[config.mk]
export PLATFORM = asap7
export DESIGN_NAME = mem_access_stage_flat
export DESIGN_NICKNAME = d
export VERILOG_FILES = /design/src/rtl/mem_access_stage_if.sv /design/src/rtl/mem_access_stage.sv /design/src/flat_wrapper.sv
export SDC_FILE = /design/constraint.sdc
export NUM_CORES = 1
export LEC_CHECK = 0
export ABC_AREA = 1
export BUFFER_PORTS_ARGS = -buffer_cell BUFx2_ASAP7_75t_R
export CAP_MARGIN = 5
export CORE_UTILIZATION = 45
export CORNER = TC
export CTS_BUF_LIST = BUFx8_ASAP7_75t_R
export CTS_CLUSTER_DIAMETER = 50
export DETAILED_ROUTE_END_ITERATION = 6
export GPL_TIMING_DRIVEN = 1
export PLACE_DENSITY = 0.7
export SYNTH_ARGS = -nofsm -noshare
export SYNTH_HDL_FRONTEND = slang
export SYNTH_SLANG_ARGS = --single-unit
[constraint.sdc]
# times in ps, capacitances in fF
create_clock -name clk -period 334 [get_ports clk]
set_input_delay 16.7 -clock clk [delete_from_list [all_inputs] [get_ports clk]]
set_output_delay 16.7 -clock clk [all_outputs]
set_load 0.5 [all_outputs]
[src/rtl/mem_access_stage_if.sv]
// -----------------------------------------------------------------------------
// mem_access_stage_if
// Byte-wide request/acknowledge memory port used by the MEM stage.
//   mem_req   : byte transfer request (stage -> memory)
//   mem_we    : 1 = write, 0 = read, valid while mem_req = 1
//   mem_addr  : byte address, valid while mem_req = 1
//   mem_wdata : write byte, valid while mem_req = 1
//   mem_rdata : read byte (memory -> stage), valid when mem_ack = 1
//   mem_ack   : one-cycle pulse completing the current byte transfer
// master = pipeline stage side, slave = memory side.
// -----------------------------------------------------------------------------
interface mem_access_stage_if;
    logic        mem_req;
    logic        mem_we;
    logic [31:0] mem_addr;
    logic [7:0]  mem_wdata;
    logic [7:0]  mem_rdata;
    logic        mem_ack;

    modport master (
        output mem_req,
        output mem_we,
        output mem_addr,
        output mem_wdata,
        input  mem_rdata,
        input  mem_ack
    );

    modport slave (
        input  mem_req,
        input  mem_we,
        input  mem_addr,
        input  mem_wdata,
        output mem_rdata,
        output mem_ack
    );
endinterface

[src/rtl/mem_access_stage.sv]
// -----------------------------------------------------------------------------
// mem_access_stage
// MEM stage of the RV32I pipeline. Loads and stores are sequenced one byte per
// transfer over a req/ack memory port; busy_line stalls the upstream pipeline
// registers while an access is in flight. Non-memory ops pass straight through
// with one cycle of latency.
// Ports:
//   clk, rst            : clock, synchronous active-high reset
//   opcode_in[10:0]     : [6:0] major opcode, [9:7] funct3, [10] unused
//   data_in[31:0]       : ALU result / effective address
//   scrdata_in[31:0]    : store source data (rs2)
//   Rd_in[4:0]          : destination register
//   busy_line           : stall request to upstream registers
//   mem                 : byte memory port (master side)
//   opcode_out, data_out, Rd_out : registered result to MEM/WB
// -----------------------------------------------------------------------------
module mem_access_stage #(
    parameter int OPCODE_W = 11
) (
    input  logic                clk,
    input  logic                rst,
    input  logic [OPCODE_W-1:0] opcode_in,
    input  logic [31:0]         data_in,
    input  logic [31:0]         scrdata_in,
    input  logic [4:0]          Rd_in,
    output logic                busy_line,
    mem_access_stage_if.master  mem,
    output logic [OPCODE_W-1:0] opcode_out,
    output logic [31:0]         data_out,
    output logic [4:0]          Rd_out
);

    localparam logic [6:0] OP_LOAD  = 7'b0000011;
    localparam logic [6:0] OP_STORE = 7'b0100011;

    typedef enum logic [1:0] {
        IDLE   = 2'd0,
        ACCESS = 2'd1,
        DONE   = 2'd2
    } state_t;

    state_t                state;
    logic [1:0]            idx;
    logic [31:0]           base_q;
    logic [2:0]            f3_q;
    logic [3:0][7:0]       sdata_q;
    logic [3:0][7:0]       rbuf_q;
    logic [OPCODE_W-1:0]   op_q;
    logic [4:0]            rd_q;

    logic is_mem_in;
    logic is_store_q;

    // Index of the final byte: funct3[1:0] 00 -> 1 byte, 01 -> 2, 10/11 -> 4.
    function automatic logic [1:0] last_index(input logic [2:0] f3);
        case (f3[1:0])
            2'b00:   last_index = 2'd0;
            2'b01:   last_index = 2'd1;
            default: last_index = 2'd3;
        endcase
    endfunction

    // Load result formatting; unlisted funct3 codes return the full word.
    function automatic logic [31:0] load_extend(input logic [2:0] f3,
                                                input logic [31:0] w);
        logic signed [7:0]  b;
        logic signed [15:0] h;
        logic signed [31:0] r;
        b = w[7:0];
        h = w[15:0];
        case (f3)
            3'b000:  r = 32'(b);
            3'b001:  r = 32'(h);
            3'b100:  r = {24'b0, w[7:0]};
            3'b101:  r = {16'b0, w[15:0]};
            default: r = w;
        endcase
        load_extend = $unsigned(r);
    endfunction

    assign is_mem_in  = (opcode_in[6:0] == OP_LOAD) || (opcode_in[6:0] == OP_STORE);
    assign is_store_q = (op_q[6:0] == OP_STORE);

    // busy must rise in the same cycle a memory op is presented so the
    // upstream registers hold it on the very next edge.
    assign busy_line     = (state == ACCESS) || ((state == IDLE) && is_mem_in);
    assign mem.mem_req   = (state == ACCESS);
    assign mem.mem_we    = (state == ACCESS) && is_store_q;
    assign mem.mem_addr  = base_q + {30'b0, idx};
    assign mem.mem_wdata = sdata_q[idx];

    always_ff @(posedge clk) begin
        if (rst) begin
            state      <= IDLE;
            idx        <= 2'd0;
            opcode_out <= '0;
            data_out   <= '0;
            Rd_out     <= '0;
        end else begin
            case (state)
                IDLE: begin
                    if (is_mem_in) begin
                        base_q     <= data_in;
                        f3_q       <= opcode_in[9:7];
                        sdata_q    <= scrdata_in;
                        op_q       <= opcode_in;
                        rd_q       <= Rd_in;
                        idx        <= 2'd0;
                        state      <= ACCESS;
                        opcode_out <= '0;
                        data_out   <= '0;
                        Rd_out     <= '0;
                    end else begin
                        opcode_out <= opcode_in;
                        data_out   <= data_in;
                        Rd_out     <= Rd_in;
                    end
                end
                ACCESS: begin
                    if (mem.mem_ack) begin
                        if (!is_store_q) begin
                            rbuf_q[idx] <= mem.mem_rdata;
                        end
                        if (idx == last_index(f3_q)) begin
                            state <= DONE;
                        end else begin
                            idx <= idx + 2'd1;
                        end
                    end
                end
                DONE: begin
                    opcode_out <= op_q;
                    Rd_out     <= rd_q;
                    data_out   <= is_store_q ? base_q : load_extend(f3_q, rbuf_q);
                    state      <= IDLE;
                end
                default: state <= IDLE;
            endcase
        end
    end

endmodule

[src/flat_wrapper.sv]
// flat-port wrapper written by rule: the top's interface ports become plain ports
module mem_access_stage_flat 
#(
    parameter int OPCODE_W = 11
)
  (clk, rst, opcode_in, data_in, scrdata_in, Rd_in, busy_line, opcode_out, data_out, Rd_out, mem_mem_req, mem_mem_we, mem_mem_addr, mem_mem_wdata, mem_mem_rdata, mem_mem_ack);
  mem_access_stage_if mem_i ();
  input  logic clk;
  input  logic rst;
  input  logic [OPCODE_W-1:0] opcode_in;
  input  logic [31:0] data_in;
  input  logic [31:0] scrdata_in;
  input  logic [4:0] Rd_in;
  output logic busy_line;
  output logic [OPCODE_W-1:0] opcode_out;
  output logic [31:0] data_out;
  output logic [4:0] Rd_out;
  output wire logic [$bits(mem_i.mem_req)-1:0] mem_mem_req;
  output wire logic [$bits(mem_i.mem_we)-1:0] mem_mem_we;
  output wire logic [$bits(mem_i.mem_addr)-1:0] mem_mem_addr;
  output wire logic [$bits(mem_i.mem_wdata)-1:0] mem_mem_wdata;
  input wire logic [$bits(mem_i.mem_rdata)-1:0] mem_mem_rdata;
  input wire logic [$bits(mem_i.mem_ack)-1:0] mem_mem_ack;
  assign mem_mem_req = mem_i.mem_req;
  assign mem_mem_we = mem_i.mem_we;
  assign mem_mem_addr = mem_i.mem_addr;
  assign mem_mem_wdata = mem_i.mem_wdata;
  assign mem_i.mem_rdata = mem_mem_rdata;
  assign mem_i.mem_ack = mem_mem_ack;
  mem_access_stage #(.OPCODE_W(OPCODE_W)) u_core (.clk(clk), .rst(rst), .opcode_in(opcode_in), .data_in(data_in), .scrdata_in(scrdata_in), .Rd_in(Rd_in), .busy_line(busy_line), .mem(mem_i), .opcode_out(opcode_out), .data_out(data_out), .Rd_out(Rd_out));
endmodule
==> results of run 1 <==
[layout by cell type, fill, tap and decap left out, types with 39 or more instances in the layout]
| cell | Yosys | final |
|---|---|---|
| BUFx2 | 44 | 312 |
| DFFHQNx1 | 164 | 164 |
| INVx1 | 151 | 148 |
| NAND2x1 | 90 | 88 |
| AND3x1 | 85 | 82 |
| AO21x1 | 80 | 80 |
| AOI21x1 | 74 | 74 |
| BUFx3 | 15 | 63 |
| NOR2x1 | 64 | 60 |
| AO21x2 | 39 | 39 |
[cell type report]
class                           instances  area [sq um]  area share, %
Sequential cell                       164          47.8           28.9
Clock buffer                           17          2.97           1.80
Inverter                              156          7.01           4.23
Multi-Input combinational cell        660          70.8           42.7
Tap cell                              124          3.62           2.18
Timing Repair Buffer                  386          30.0           18.1
Clock inverter                         15          3.43           2.07
[power groups by stage]
stage | clock network, mW | logic (mW) | registers [mW]
final | 0.477 | 0.432 | 0.714
after global routing | 0.496 | 0.453 | 0.717
after CTS | 0.479 | 0.432 | 0.714
after detailed placement | 0 | 0.393 | 0.736
after global placement | 0 | 0.392 | 0.736
after floorplan | 0 | 0.323 | 0.724
[flip-flops by register name (all words and copies together) (netlist names)]
signal             cells
u_core.Rd_out          5
u_core.state           2
u_core.base_q         32
u_core.idx             2
u_core.opcode_out     11
u_core.op_q           11
u_core.rd_q            5
u_core.rbuf_q         32
u_core.data_out       32
u_core.sdata_q        32
[routing by layer]
metal  GRT usage, %  vias to the layer above  part of all wire [%]
M5             2.98                        0                   3.5
M4             2.41                      119                   8.1
M1                -                     4102                     -
M2             24.7                     5608                    39
M7                0                        -                     0
M3             20.9                      625                    49
M6                0                        0                     0
[per-stage QoR]
step	area, sq um	worst slack [ps]	utilization (%)	hold WS [ps]
after floorplan	131	2.20	-	23.3
after global placement	144	8.88	50.8	44.1
after detailed placement	144	5.47	50.8	44.3
after CTS	165	-54.6	58.1	0.138
after global routing	166	-65.6	58.4	0.218
final	166	-50.9	58.4	1.47
[timing repair]
item	4_1_cts	5_1_grt
hold buffers	157	2
endpoints found under the hold margin	155	2
setup buffers	16	4
pin swaps	20	13
endpoints found under the setup margin	27	36
resized for setup	44	6
[cell families (layout without fill, tap and decap cells)]
logic type | count (synthesis) | in the layout | synth area share (%)
compound gates | 272 | 272 | 23.2
xor+xnor | 25 | 25 | 3.07
fa+ha+maj | 1 | 1 | 0.156
buf+inv | 223 | 574 | 9.86
flops | 164 | 164 | 36.6
simple gates | 362 | 362 | 27.1
[final timing paths]
path / startpoint / end / slack, ps / depth (start not counted)
min reg2reg: u_core.op_q[1] / u_core.op_q[1] / 56 / 1
max: u_core.base_q[0] / mem_mem_addr[29] / -51 / 10
min: scrdata_in[21] / u_core.sdata_q[21] / 1 / 4
max reg2reg: u_core.op_q[8] / u_core.data_out[20] / 16 / 6
[worst max-delay path, cell delays in order, from the launching register on]
cell      delay (ps)
DFFHQNx1          58
NOR2x1            20
FAx1              33
NOR2x1            25
NAND2x1           26
NOR2x1            22
NAND2x1           26
NOR2x1            16
AND2x2            24
XOR2x2            33
BUFx3             16
==> run_summary.xml, run 1 <==
<?xml version="1.0" encoding="UTF-8"?>
<metrics>
  <group name="power">
    <metric name="seq_power_share" unit="%">44.0</metric>
    <metric name="power" unit="mW">1.62</metric>
    <metric name="leakage" unit="nW">152</metric>
    <metric name="netSwitchingFraction" unit="%">33.1</metric>
    <metric name="power-per-cell-area" unit="nW/um^2">9800</metric>
    <metric name="power_switching" unit="uW">536</metric>
    <metric name="clkPwrFrac" unit="%">29.4</metric>
    <metric name="worst_vdd_ir" unit="uV">3340</metric>
    <metric name="combinational_share_of_power" unit="%">26.6</metric>
    <metric name="internal_power" unit="mW">1.09</metric>
  </group>
  <group name="yosys">
    <metric name="yosys_register_bits" unit="">164</metric>
    <metric name="sequential_cell_area_fraction_in_the_yosys_report" unit="%">36.6</metric>
    <metric name="netlist_top_cells_count" unit="">DFFHQNx1, INVx1, NAND2x1</metric>
    <metric name="syn_area_per_cell" unit="sq um">0.125</metric>
    <metric name="post_synth_main_area_contributors" unit="">DFFHQNx1, AOI21x1, NAND2x1, AND3x1, AO21x1</metric>
    <metric name="netlist.top_cell.by_area" unit="">DFFHQNx1</metric>
    <metric name="synth_flop_cell" unit="">DFFHQNx1</metric>
    <metric name="synthDistinctLibCells" unit="">38</metric>
    <metric name="synthArstFlopShare" unit="%">0</metric>
    <metric name="synthCells" unit="">1047</metric>
    <metric name="synth.cell_area" unit="sq um">131</metric>
    <metric name="synthesis.yosys.warnings" unit="">1</metric>
    <metric name="synth_top_area_share" unit="%">36.6</metric>
    <metric name="yosysMostFrequentCell" unit="">DFFHQNx1</metric>
    <metric name="syn-num-nets" unit="">1139</metric>
  </group>
  <group name="sta">
    <metric name="setup_tns" unit="ps">-970</metric>
    <metric name="finClkSkew" unit="ps">6.20</metric>
    <metric name="timing_max_transition_violations_final" unit="">0</metric>
    <metric name="period_minus_slack" unit="ps">385</metric>
    <metric name="fin_ws" unit="ps">-50.9</metric>
    <metric name="worst_pin_slew" unit="ps">203</metric>
    <metric name="layout_worst_path_cycle_share" unit="%">115</metric>
    <metric name="maxSlewHeadroom" unit="%">36.7</metric>
    <metric name="timing.final.setup_violations" unit="">27</metric>
    <metric name="finalHoldViolCount" unit="">0</metric>
    <metric name="fmaxAchievable" unit="MHz">2600</metric>
    <metric name="grt_setup_unrepaired" unit="">true</metric>
  </group>
  <group name="die">
    <metric name="die_height" unit="um">19.0</metric>
    <metric name="initial_utilization" unit="%">46.0</metric>
    <metric name="die_w" unit="um">19.0</metric>
    <metric name="rows" unit="">62</metric>
    <metric name="fp.dieArea" unit="sq um">362</metric>
    <metric name="core-area" unit="sq um">284</metric>
    <metric name="top_level_ports" unit="">182</metric>
  </group>
  <group name="cts">
    <metric name="clock_tree.buffer_depth" unit="">2</metric>
    <metric name="htreeDepth" unit="">4</metric>
    <metric name="cts.sinks" unit="">164</metric>
    <metric name="cts_made_buffers" unit="">17</metric>
    <metric name="ctsRootBufferMaster" unit="">BUFx8</metric>
    <metric name="clkLatencyLatePin" unit="ps">66</metric>
    <metric name="worst_setup_hold_path_clk_slew" unit="ps">22</metric>
    <metric name="cts_tree" unit="">built</metric>
  </group>
  <group name="cells_and_area">
    <metric name="layout-drive-gt1-share" unit="%">41.1</metric>
    <metric name="diodes" unit="">0</metric>
    <metric name="synthToLayoutAreaGrowth" unit="%">26.9</metric>
    <metric name="layout.filler_cells" unit="">1468</metric>
    <metric name="final_nets" unit="">1477</metric>
    <metric name="instances_no_fill" unit="">1522</metric>
  </group>
  <group name="route">
    <metric name="detailed_router_s_first_iteration_violation_count" unit="">209</metric>
    <metric name="route.antenna.remaining_nets" unit="">0</metric>
    <metric name="drt-total-wl" unit="um">3140</metric>
    <metric name="wl_m4" unit="um">253</metric>
    <metric name="remaining_drc_errors" unit="">0</metric>
    <metric name="dr_pass1_iterations" unit="">4</metric>
    <metric name="num_vias" unit="">10500</metric>
    <metric name="routed-wl-m3" unit="um">1540</metric>
    <metric name="via_per_inst" unit="">6.87</metric>
    <metric name="length_of_routed_wiring_on_m2" unit="um">1230</metric>
    <metric name="wire_per_inst" unit="um">2.06</metric>
  </group>
  <group name="global_routing">
    <metric name="maximum_number_of_pins_on_one_net_before_global_route_repair" unit="">67</metric>
    <metric name="grt_pass1_vias" unit="">9731</metric>
    <metric name="gr-total-overflow" unit="">0</metric>
    <metric name="first_pass_grt_wire_length" unit="um">4920</metric>
    <metric name="all_layer_global_routing_usage" unit="%">10.5</metric>
  </group>
  <group name="placed_design">
    <metric name="place.port_buffers" unit="">181</metric>
    <metric name="gp_congestion" unit="">0.555</metric>
    <metric name="post-dp-hpwl" unit="um">2230</metric>
    <metric name="placed_cells_incl_taps" unit="">1311</metric>
  </group>
  <group name="setup_path">
    <metric name="critPathRequiredTime" unit="ps">317</metric>
    <metric name="worstSetupPathType" unit="">flop to output port</metric>
    <metric name="critPathCaptureType" unit="">output port</metric>
    <metric name="start_kind" unit="">flop</metric>
    <metric name="path_max_fanout" unit="">3</metric>
    <metric name="timing.critical_path.arrival" unit="ps">368</metric>
  </group>
  <group name="worst_hold_path">
    <metric name="hold_path_class" unit="">input pin to flop</metric>
  </group>
  <group name="status">
    <metric name="run_status" unit="">finished with violations</metric>
    <metric name="violations" unit="">setup timing</metric>
  </group>
  <group name="run">
    <metric name="max-cap-violations" unit="">0</metric>
  </group>
</metrics>
No activity file was read; power rests on OpenSTA's default activity.
==> run 2: changes to the inputs <==
--- a/config.mk
+++ b/config.mk
@@ -8,13 +8,15 @@
 export ABC_AREA = 1
 export BUFFER_PORTS_ARGS = -buffer_cell BUFx2_ASAP7_75t_R
 export CAP_MARGIN = 5
-export CORE_UTILIZATION = 45
+export CELL_PAD_IN_SITES_DETAIL_PLACEMENT = 0
+export CELL_PAD_IN_SITES_GLOBAL_PLACEMENT = 1
+export CORE_UTILIZATION = 41
 export CORNER = TC
 export CTS_BUF_LIST = BUFx8_ASAP7_75t_R
 export CTS_CLUSTER_DIAMETER = 50
 export DETAILED_ROUTE_END_ITERATION = 6
 export GPL_TIMING_DRIVEN = 1
-export PLACE_DENSITY = 0.7
+export PLACE_DENSITY_LB_ADDON = 0.1
 export SYNTH_ARGS = -nofsm -noshare
 export SYNTH_HDL_FRONTEND = slang
 export SYNTH_SLANG_ARGS = --single-unit
==> run 2 against run 1 <==
  * The run still ends with setup timing unresolved
  * Global-route usage is 0.24 points lower
  * Clock-buffer cell count is 2 higher
  * Sequential share of layout area is 0.39 points higher
  * Worst hold slack better by 1.4 ps
  * Sequential cell count stayed put
  * Clock skew is 1.2 ps lower
  * Fmax is 0.39% higher
  * Via count is 3.0% lower
  * First-iteration DRC count is 6.7% lower
  * Register-to-register slack better by 22 ps
  * Design area is 1.3% lower
  * Sequential power hardly changed
==> run_summary.xml, run 2 (synthesis gave the netlist of run 1 again) <==
<?xml version="1.0" encoding="UTF-8"?>
<metrics>
  <group name="status">
    <metric name="run_status" unit="">finished with violations</metric>
    <metric name="violations" unit="">setup timing</metric>
  </group>
  <group name="cts">
    <metric name="cts.sinks" unit="">164</metric>
    <metric name="worst_setup_hold_path_clk_slew" unit="ps">18</metric>
    <metric name="cts_made_buffers" unit="">17</metric>
    <metric name="htreeDepth" unit="">4</metric>
    <metric name="clock_tree.buffer_depth" unit="">2</metric>
    <metric name="ctsRootBufferMaster" unit="">BUFx8</metric>
    <metric name="cts_tree" unit="">built</metric>
    <metric name="clkLatencyLatePin" unit="ps">66</metric>
  </group>
  <group name="setup_path">
    <metric name="cpLargestDelayFamily" unit="">simple AND/OR/NAND/NOR gates</metric>
    <metric name="critPathRequiredTime" unit="ps">317</metric>
    <metric name="start_kind" unit="">flop</metric>
    <metric name="critical_path.max_stage_delay" unit="ps">57</metric>
    <metric name="worstSetupPathType" unit="">flop to output port</metric>
    <metric name="cell_repeated_most_along_the_worst_path" unit="">NOR2x1</metric>
    <metric name="critPathCaptureType" unit="">output port</metric>
    <metric name="worstPathCellList" unit="">NOR2x1, FAx1, NOR2x1, NAND2x1, NOR2x1, NAND2x1, NOR2x1, AND2x2, XOR2x2, BUFx3</metric>
    <metric name="timing.critical_path.arrival" unit="ps">367</metric>
    <metric name="path_max_fanout" unit="">3</metric>
    <metric name="cp_slowest_cell" unit="">DFFHQNx1</metric>
    <metric name="worst-path-buf-inv" unit="">1</metric>
  </group>
  <group name="sta">
    <metric name="timing.final.setup_violations" unit="">27</metric>
    <metric name="finalHoldViolCount" unit="">0</metric>
    <metric name="finClkSkew" unit="ps">5.05</metric>
    <metric name="worst_pin_slew" unit="ps">188</metric>
    <metric name="hold-worst-slack" unit="ps">2.83</metric>
    <metric name="layout_worst_path_cycle_share" unit="%">115</metric>
    <metric name="maxSlewHeadroom" unit="%">41.3</metric>
    <metric name="fin_ws" unit="ps">-49.4</metric>
    <metric name="period_minus_slack" unit="ps">383</metric>
    <metric name="timing_max_transition_violations_final" unit="">0</metric>
    <metric name="fmaxAchievable" unit="MHz">2610</metric>
    <metric name="grt_setup_unrepaired" unit="">true</metric>
    <metric name="setup_tns" unit="ps">-955</metric>
  </group>
  <group name="placed_design">
    <metric name="placed_area" unit="sq um">145</metric>
    <metric name="post-dp-hpwl" unit="um">2390</metric>
    <metric name="place.port_buffers" unit="">181</metric>
    <metric name="gp_congestion" unit="">0.566</metric>
    <metric name="placed_cells_incl_taps" unit="">1321</metric>
    <metric name="pre_cts_ws" unit="ps">4.62</metric>
  </group>
  <group name="global_routing">
    <metric name="grt_pass1_vias" unit="">9640</metric>
    <metric name="gr-total-overflow" unit="">0</metric>
    <metric name="first_pass_grt_wire_length" unit="um">5060</metric>
    <metric name="maximum_number_of_pins_on_one_net_before_global_route_repair" unit="">67</metric>
    <metric name="all_layer_global_routing_usage" unit="%">10.2</metric>
  </group>
  <group name="route">
    <metric name="drt-total-wl" unit="um">3260</metric>
    <metric name="remaining_drc_errors" unit="">0</metric>
    <metric name="route.antenna.remaining_nets" unit="">0</metric>
    <metric name="via_per_inst" unit="">6.68</metric>
    <metric name="dr_pass1_iterations" unit="">4</metric>
    <metric name="detailed_router_s_first_iteration_violation_count" unit="">195</metric>
    <metric name="num_vias" unit="">10100</metric>
    <metric name="wire_per_inst" unit="um">2.15</metric>
  </group>
  <group name="cells_and_area">
    <metric name="final_common_cell" unit="">BUFx2</metric>
    <metric name="synthToLayoutAreaGrowth" unit="%">25.2</metric>
    <metric name="layout-drive-gt1-share" unit="%">40.7</metric>
    <metric name="post-route-cell-area" unit="sq um">163</metric>
    <metric name="layout.cells.most_common_list" unit="">BUFx2, DFFHQNx1, INVx1</metric>
    <metric name="final_nets" unit="">1468</metric>
    <metric name="diodes" unit="">0</metric>
    <metric name="instances_no_fill" unit="">1519</metric>
  </group>
  <group name="power">
    <metric name="worst_vdd_ir" unit="uV">3340</metric>
    <metric name="power-per-cell-area" unit="nW/um^2">9770</metric>
    <metric name="leakage" unit="nW">150</metric>
  </group>
  <group name="worst_hold_path">
    <metric name="hold_path_class" unit="">input pin to flop</metric>
  </group>
  <group name="die">
    <metric name="fp.dieArea" unit="sq um">394</metric>
    <metric name="initial_utilization" unit="%">41.9</metric>
    <metric name="rows" unit="">65</metric>
    <metric name="die_w" unit="um">19.8</metric>
    <metric name="top_level_ports" unit="">182</metric>
    <metric name="core-area" unit="sq um">312</metric>
    <metric name="die_height" unit="um">19.8</metric>
  </group>
  <group name="run">
    <metric name="max-cap-violations" unit="">0</metric>
  </group>
</metrics>
## run 2: area by class of cell
| type | instances | area, sq um |
|---|---|---|
| clock buffer | 19 | 3.32 |
| fill | 1753 | 148 |
| inverter | 156 | 7.01 |
| timing repair buffer | 377 | 29.1 |
| clock inverter | 13 | 1.63 |
| tap | 130 | 3.79 |
| multi-input combinational | 660 | 70.8 |
| sequential | 164 | 47.8 |
## run 2: final timing paths
check                              to      startpoint  depth (start not counted)  slack (ps)
hold reg to reg        u_core.op_q[0]  u_core.op_q[0]                          1          55
setup / recovery     mem_mem_addr[29]   u_core.idx[0]                         10         -49
hold / removal         u_core.rd_q[4]        Rd_in[4]                          4           3
setup reg to reg  u_core.data_out[16]  u_core.op_q[7]                          7          38
## run 2: report_power, final
group | switching (mW) | internal, mW | leakage, nW
sequential | 0.0444 | 0.669 | 36.6
clock | 0.237 | 0.213 | 6.00
combinational | 0.224 | 0.210 | 107
## run 2: tightest hold or removal path, stage by stage
cell	delay, ps
BUFx2	15
BUFx2	18
AND3x1	16
AO21x1	17
## run 2: per-layer routing
| metal | vias up | GRT usage (%) | routed length (um) |
|---|---|---|---|
| M5 | 0 | 2.33 | 102 |
| M2 | 5469 | 25.5 | 1430 |
| M3 | 463 | 19.5 | 1510 |
| M4 | 126 | 2.58 | 221 |
| M7 | - | 0 | 0 |
| M6 | 0 | 0 | 0 |
| M1 | 4083 | - | - |
## run 2: per-stage QoR
step | util, % | power, mW
after floorplan | - | 1.05
after global placement | 46.4 | 1.13
after detailed placement | 46.4 | 1.14
after CTS | 52.2 | 1.61
after global routing | 52.4 | 1.65
final | 52.4 | 1.60
## run 2: what timing repair did
item / 4_1_cts / 5_1_grt
setup buffers: 15 / 2
hold buffers: 147 / 3
gates resized for setup: 40 / 8
endpoints found under the hold margin: 155 / 3
setup endpoints to repair: 27 / 38
pin swaps: 18 / 18
gates cloned: 0 / 0
==> run 3: changes to the inputs <==
--- a/config.mk
+++ b/config.mk
@@ -10,7 +10,7 @@
 export CAP_MARGIN = 5
 export CELL_PAD_IN_SITES_DETAIL_PLACEMENT = 0
 export CELL_PAD_IN_SITES_GLOBAL_PLACEMENT = 1
-export CORE_UTILIZATION = 41
+export CORE_UTILIZATION = 45
 export CORNER = TC
 export CTS_BUF_LIST = BUFx8_ASAP7_75t_R
 export CTS_CLUSTER_DIAMETER = 50
==> constraint.sdc (replaced) <==
# times in ps, capacitances in fF
create_clock -name clk -period 410 [get_ports clk]
set_input_delay 20.5 -clock clk [delete_from_list [all_inputs] [get_ports clk]]
set_output_delay 20.5 -clock clk [all_outputs]
set_load 0.5 [all_outputs]
==> run 3 against run 2 <==
  * The run now ends clean
  * Non-clock buffer count shrank 55
  * Final cell count shrank 4.1%
  * Sequential share of layout area grew 1.1 points
  * Design area shrank 3.5%
  * Worst hold slack gained 1.1 ps
  * Sequential power shrank 18%
  * Routed wire length shrank 2.8%
  * Critical path depth is the same
  * Clock-buffer cell count shrank 1
  * Sequential cell count is the same
  * Power shrank 19%
==> run_summary.xml, run 3 (synthesis gave the netlist of run 1 again) <==
<?xml version="1.0" encoding="UTF-8"?>
<metrics>
  <group name="sta">
    <metric name="timing_max_transition_violations_final" unit="">0</metric>
    <metric name="finClkSkew" unit="ps">5.41</metric>
    <metric name="worst_pin_slew" unit="ps">214</metric>
    <metric name="layout_worst_path_cycle_share" unit="%">96.9</metric>
    <metric name="finalHoldViolCount" unit="">0</metric>
    <metric name="grt_setup_unrepaired" unit="">true</metric>
    <metric name="period_minus_slack" unit="ps">397</metric>
    <metric name="hold-worst-slack" unit="ps">3.97</metric>
    <metric name="timing.final.setup_violations" unit="">0</metric>
    <metric name="maxSlewHeadroom" unit="%">33.2</metric>
    <metric name="fmaxAchievable" unit="MHz">2520</metric>
    <metric name="setup_tns" unit="ps">0</metric>
    <metric name="fin_ws" unit="ps">12.7</metric>
  </group>
  <group name="power">
    <metric name="worst_vdd_ir" unit="uV">2390</metric>
    <metric name="power" unit="mW">1.29</metric>
    <metric name="leakage" unit="nW">140</metric>
    <metric name="power-per-cell-area" unit="nW/um^2">8200</metric>
  </group>
  <group name="route">
    <metric name="num_vias" unit="">10000</metric>
    <metric name="dr_pass1_iterations" unit="">4</metric>
    <metric name="route.antenna.remaining_nets" unit="">0</metric>
    <metric name="drt-total-wl" unit="um">3170</metric>
    <metric name="remaining_drc_errors" unit="">0</metric>
    <metric name="via_per_inst" unit="">6.87</metric>
    <metric name="wire_per_inst" unit="um">2.18</metric>
    <metric name="detailed_router_s_first_iteration_violation_count" unit="">200</metric>
  </group>
  <group name="cts">
    <metric name="cts_tree" unit="">built</metric>
    <metric name="ctsRootBufferMaster" unit="">BUFx8</metric>
    <metric name="worst_setup_hold_path_clk_slew" unit="ps">20</metric>
    <metric name="clkLatencyLatePin" unit="ps">66</metric>
    <metric name="clock_tree.buffer_depth" unit="">2</metric>
    <metric name="htreeDepth" unit="">4</metric>
    <metric name="cts.sinks" unit="">164</metric>
    <metric name="cts_made_buffers" unit="">17</metric>
  </group>
  <group name="run">
    <metric name="max-cap-violations" unit="">0</metric>
  </group>
  <group name="worst_hold_path">
    <metric name="hold-path-cell-count" unit="">4</metric>
    <metric name="hold_path_class" unit="">input pin to flop</metric>
    <metric name="holdCritStartpoint" unit="">mem_mem_rdata[4]</metric>
    <metric name="hold_path_end" unit="">u_core.rbuf_q[4]</metric>
  </group>
  <group name="status">
    <metric name="run_status" unit="">finished clean</metric>
  </group>
  <group name="setup_path">
    <metric name="r2r.worst_path.cells" unit="">6</metric>
    <metric name="critPathRequiredTime" unit="ps">390</metric>
    <metric name="startpoint_of_the_most_critical_register_to_register_path" unit="">u_core.state[1]</metric>
    <metric name="start_kind" unit="">flop</metric>
    <metric name="timing.critical_path.arrival" unit="ps">377</metric>
    <metric name="path_max_fanout" unit="">3</metric>
    <metric name="worstSetupPathType" unit="">flop to output port</metric>
    <metric name="r2r_setup_slack" unit="ps">68</metric>
    <metric name="critPathCaptureType" unit="">output port</metric>
    <metric name="reg2reg_to" unit="">u_core.base_q[10]</metric>
  </group>
  <group name="cells_and_area">
    <metric name="final_common_cell" unit="">BUFx2</metric>
    <metric name="diodes" unit="">0</metric>
    <metric name="instances_no_fill" unit="">1457</metric>
    <metric name="synthToLayoutAreaGrowth" unit="%">20.8</metric>
    <metric name="layout-drive-gt1-share" unit="%">37.4</metric>
    <metric name="final_nets" unit="">1413</metric>
    <metric name="layout.cells.most_common_list" unit="">BUFx2, DFFHQNx1, INVx1</metric>
  </group>
  <group name="global_routing">
    <metric name="all_layer_global_routing_usage" unit="%">10.5</metric>
    <metric name="gr-total-overflow" unit="">0</metric>
    <metric name="grt_pass1_vias" unit="">8986</metric>
    <metric name="first_pass_grt_wire_length" unit="um">4840</metric>
    <metric name="maximum_number_of_pins_on_one_net_before_global_route_repair" unit="">67</metric>
  </group>
  <group name="die">
    <metric name="top_level_ports" unit="">182</metric>
    <metric name="initial_utilization" unit="%">46.0</metric>
    <metric name="core-area" unit="sq um">284</metric>
    <metric name="rows" unit="">62</metric>
    <metric name="fp.dieArea" unit="sq um">362</metric>
    <metric name="die_w" unit="um">19.0</metric>
    <metric name="die_height" unit="um">19.0</metric>
  </group>
  <group name="placed_design">
    <metric name="placed_cells_incl_taps" unit="">1300</metric>
    <metric name="place.port_buffers" unit="">181</metric>
    <metric name="post-dp-hpwl" unit="um">2290</metric>
    <metric name="pre_cts_ws" unit="ps">52.6</metric>
    <metric name="gp_congestion" unit="">0.547</metric>
  </group>
</metrics>
[run 3: per-stage QoR]
step | area (sq um) | util, %
after detailed placement | 143 | 50.4
after CTS | 157 | 55.4
final | 158 | 55.6
after floorplan | 131 | -
after global routing | 158 | 55.6
after global placement | 143 | 50.4
[run 3: worst max path at each step]
stage | from | cells past startpoint | end
global placement | u_core.base_q[0] | 10 | mem_mem_addr[29]
floorplan | u_core.idx[0] | 10 | mem_mem_addr[29]
CTS | u_core.idx[1] | 10 | mem_mem_addr[29]
detailed placement | u_core.base_q[0] | 10 | mem_mem_addr[29]
finish | u_core.idx[1] | 10 | mem_mem_addr[29]
global route | u_core.idx[0] | 10 | mem_mem_addr[29]
[run 3: worst max-delay path, cell delays in order, from the launching register on]
cell      delay, ps
DFFHQNx1         59
INVx2            16
FAx1             36
NOR2x1           29
NAND2x1          25
NOR2x1           26
NAND2x1          28
NOR2x1           18
AND2x2           27
XOR2x2           33
BUFx3            16
[run 3: cell type report]
cell class                 instances  area [sq um]
inverter                         156          6.98
clock buffer                      18          3.15
timing repair buffer             322          24.0
tap                              124          3.62
sequential                       164          47.8
multi-input combinational        660          69.8
clock inverter                    13          2.27
fill                            1607           126
[run 3: power by group]
group	leakage (nW)	switching [mW]	total [mW]	internal, mW
sequential	36.6	0.0383	0.583	0.545
clock	6.11	0.203	0.373	0.170
combinational	97.1	0.176	0.337	0.161
total	140	0.417	1.29	0.876
[run 3: routing by layer]
metal	up-vias	wire, um	GRT usage [%]
M5	0	100	2.67
M2	5361	1380	26.8
M4	120	227	2.15
M6	0	0	0
M1	3974	-	-
M3	555	1460	19.7
M7	-	0	0
[run 3: timing repair]
action | in CTS | in global routing
resized for setup | 0 | 2
setup buffers | 2 | 4
endpoints found under the setup margin | 6 | 5
hold buffers | 118 | 2
pin swaps | 1 | 1
endpoints found under the hold margin | 136 | 2
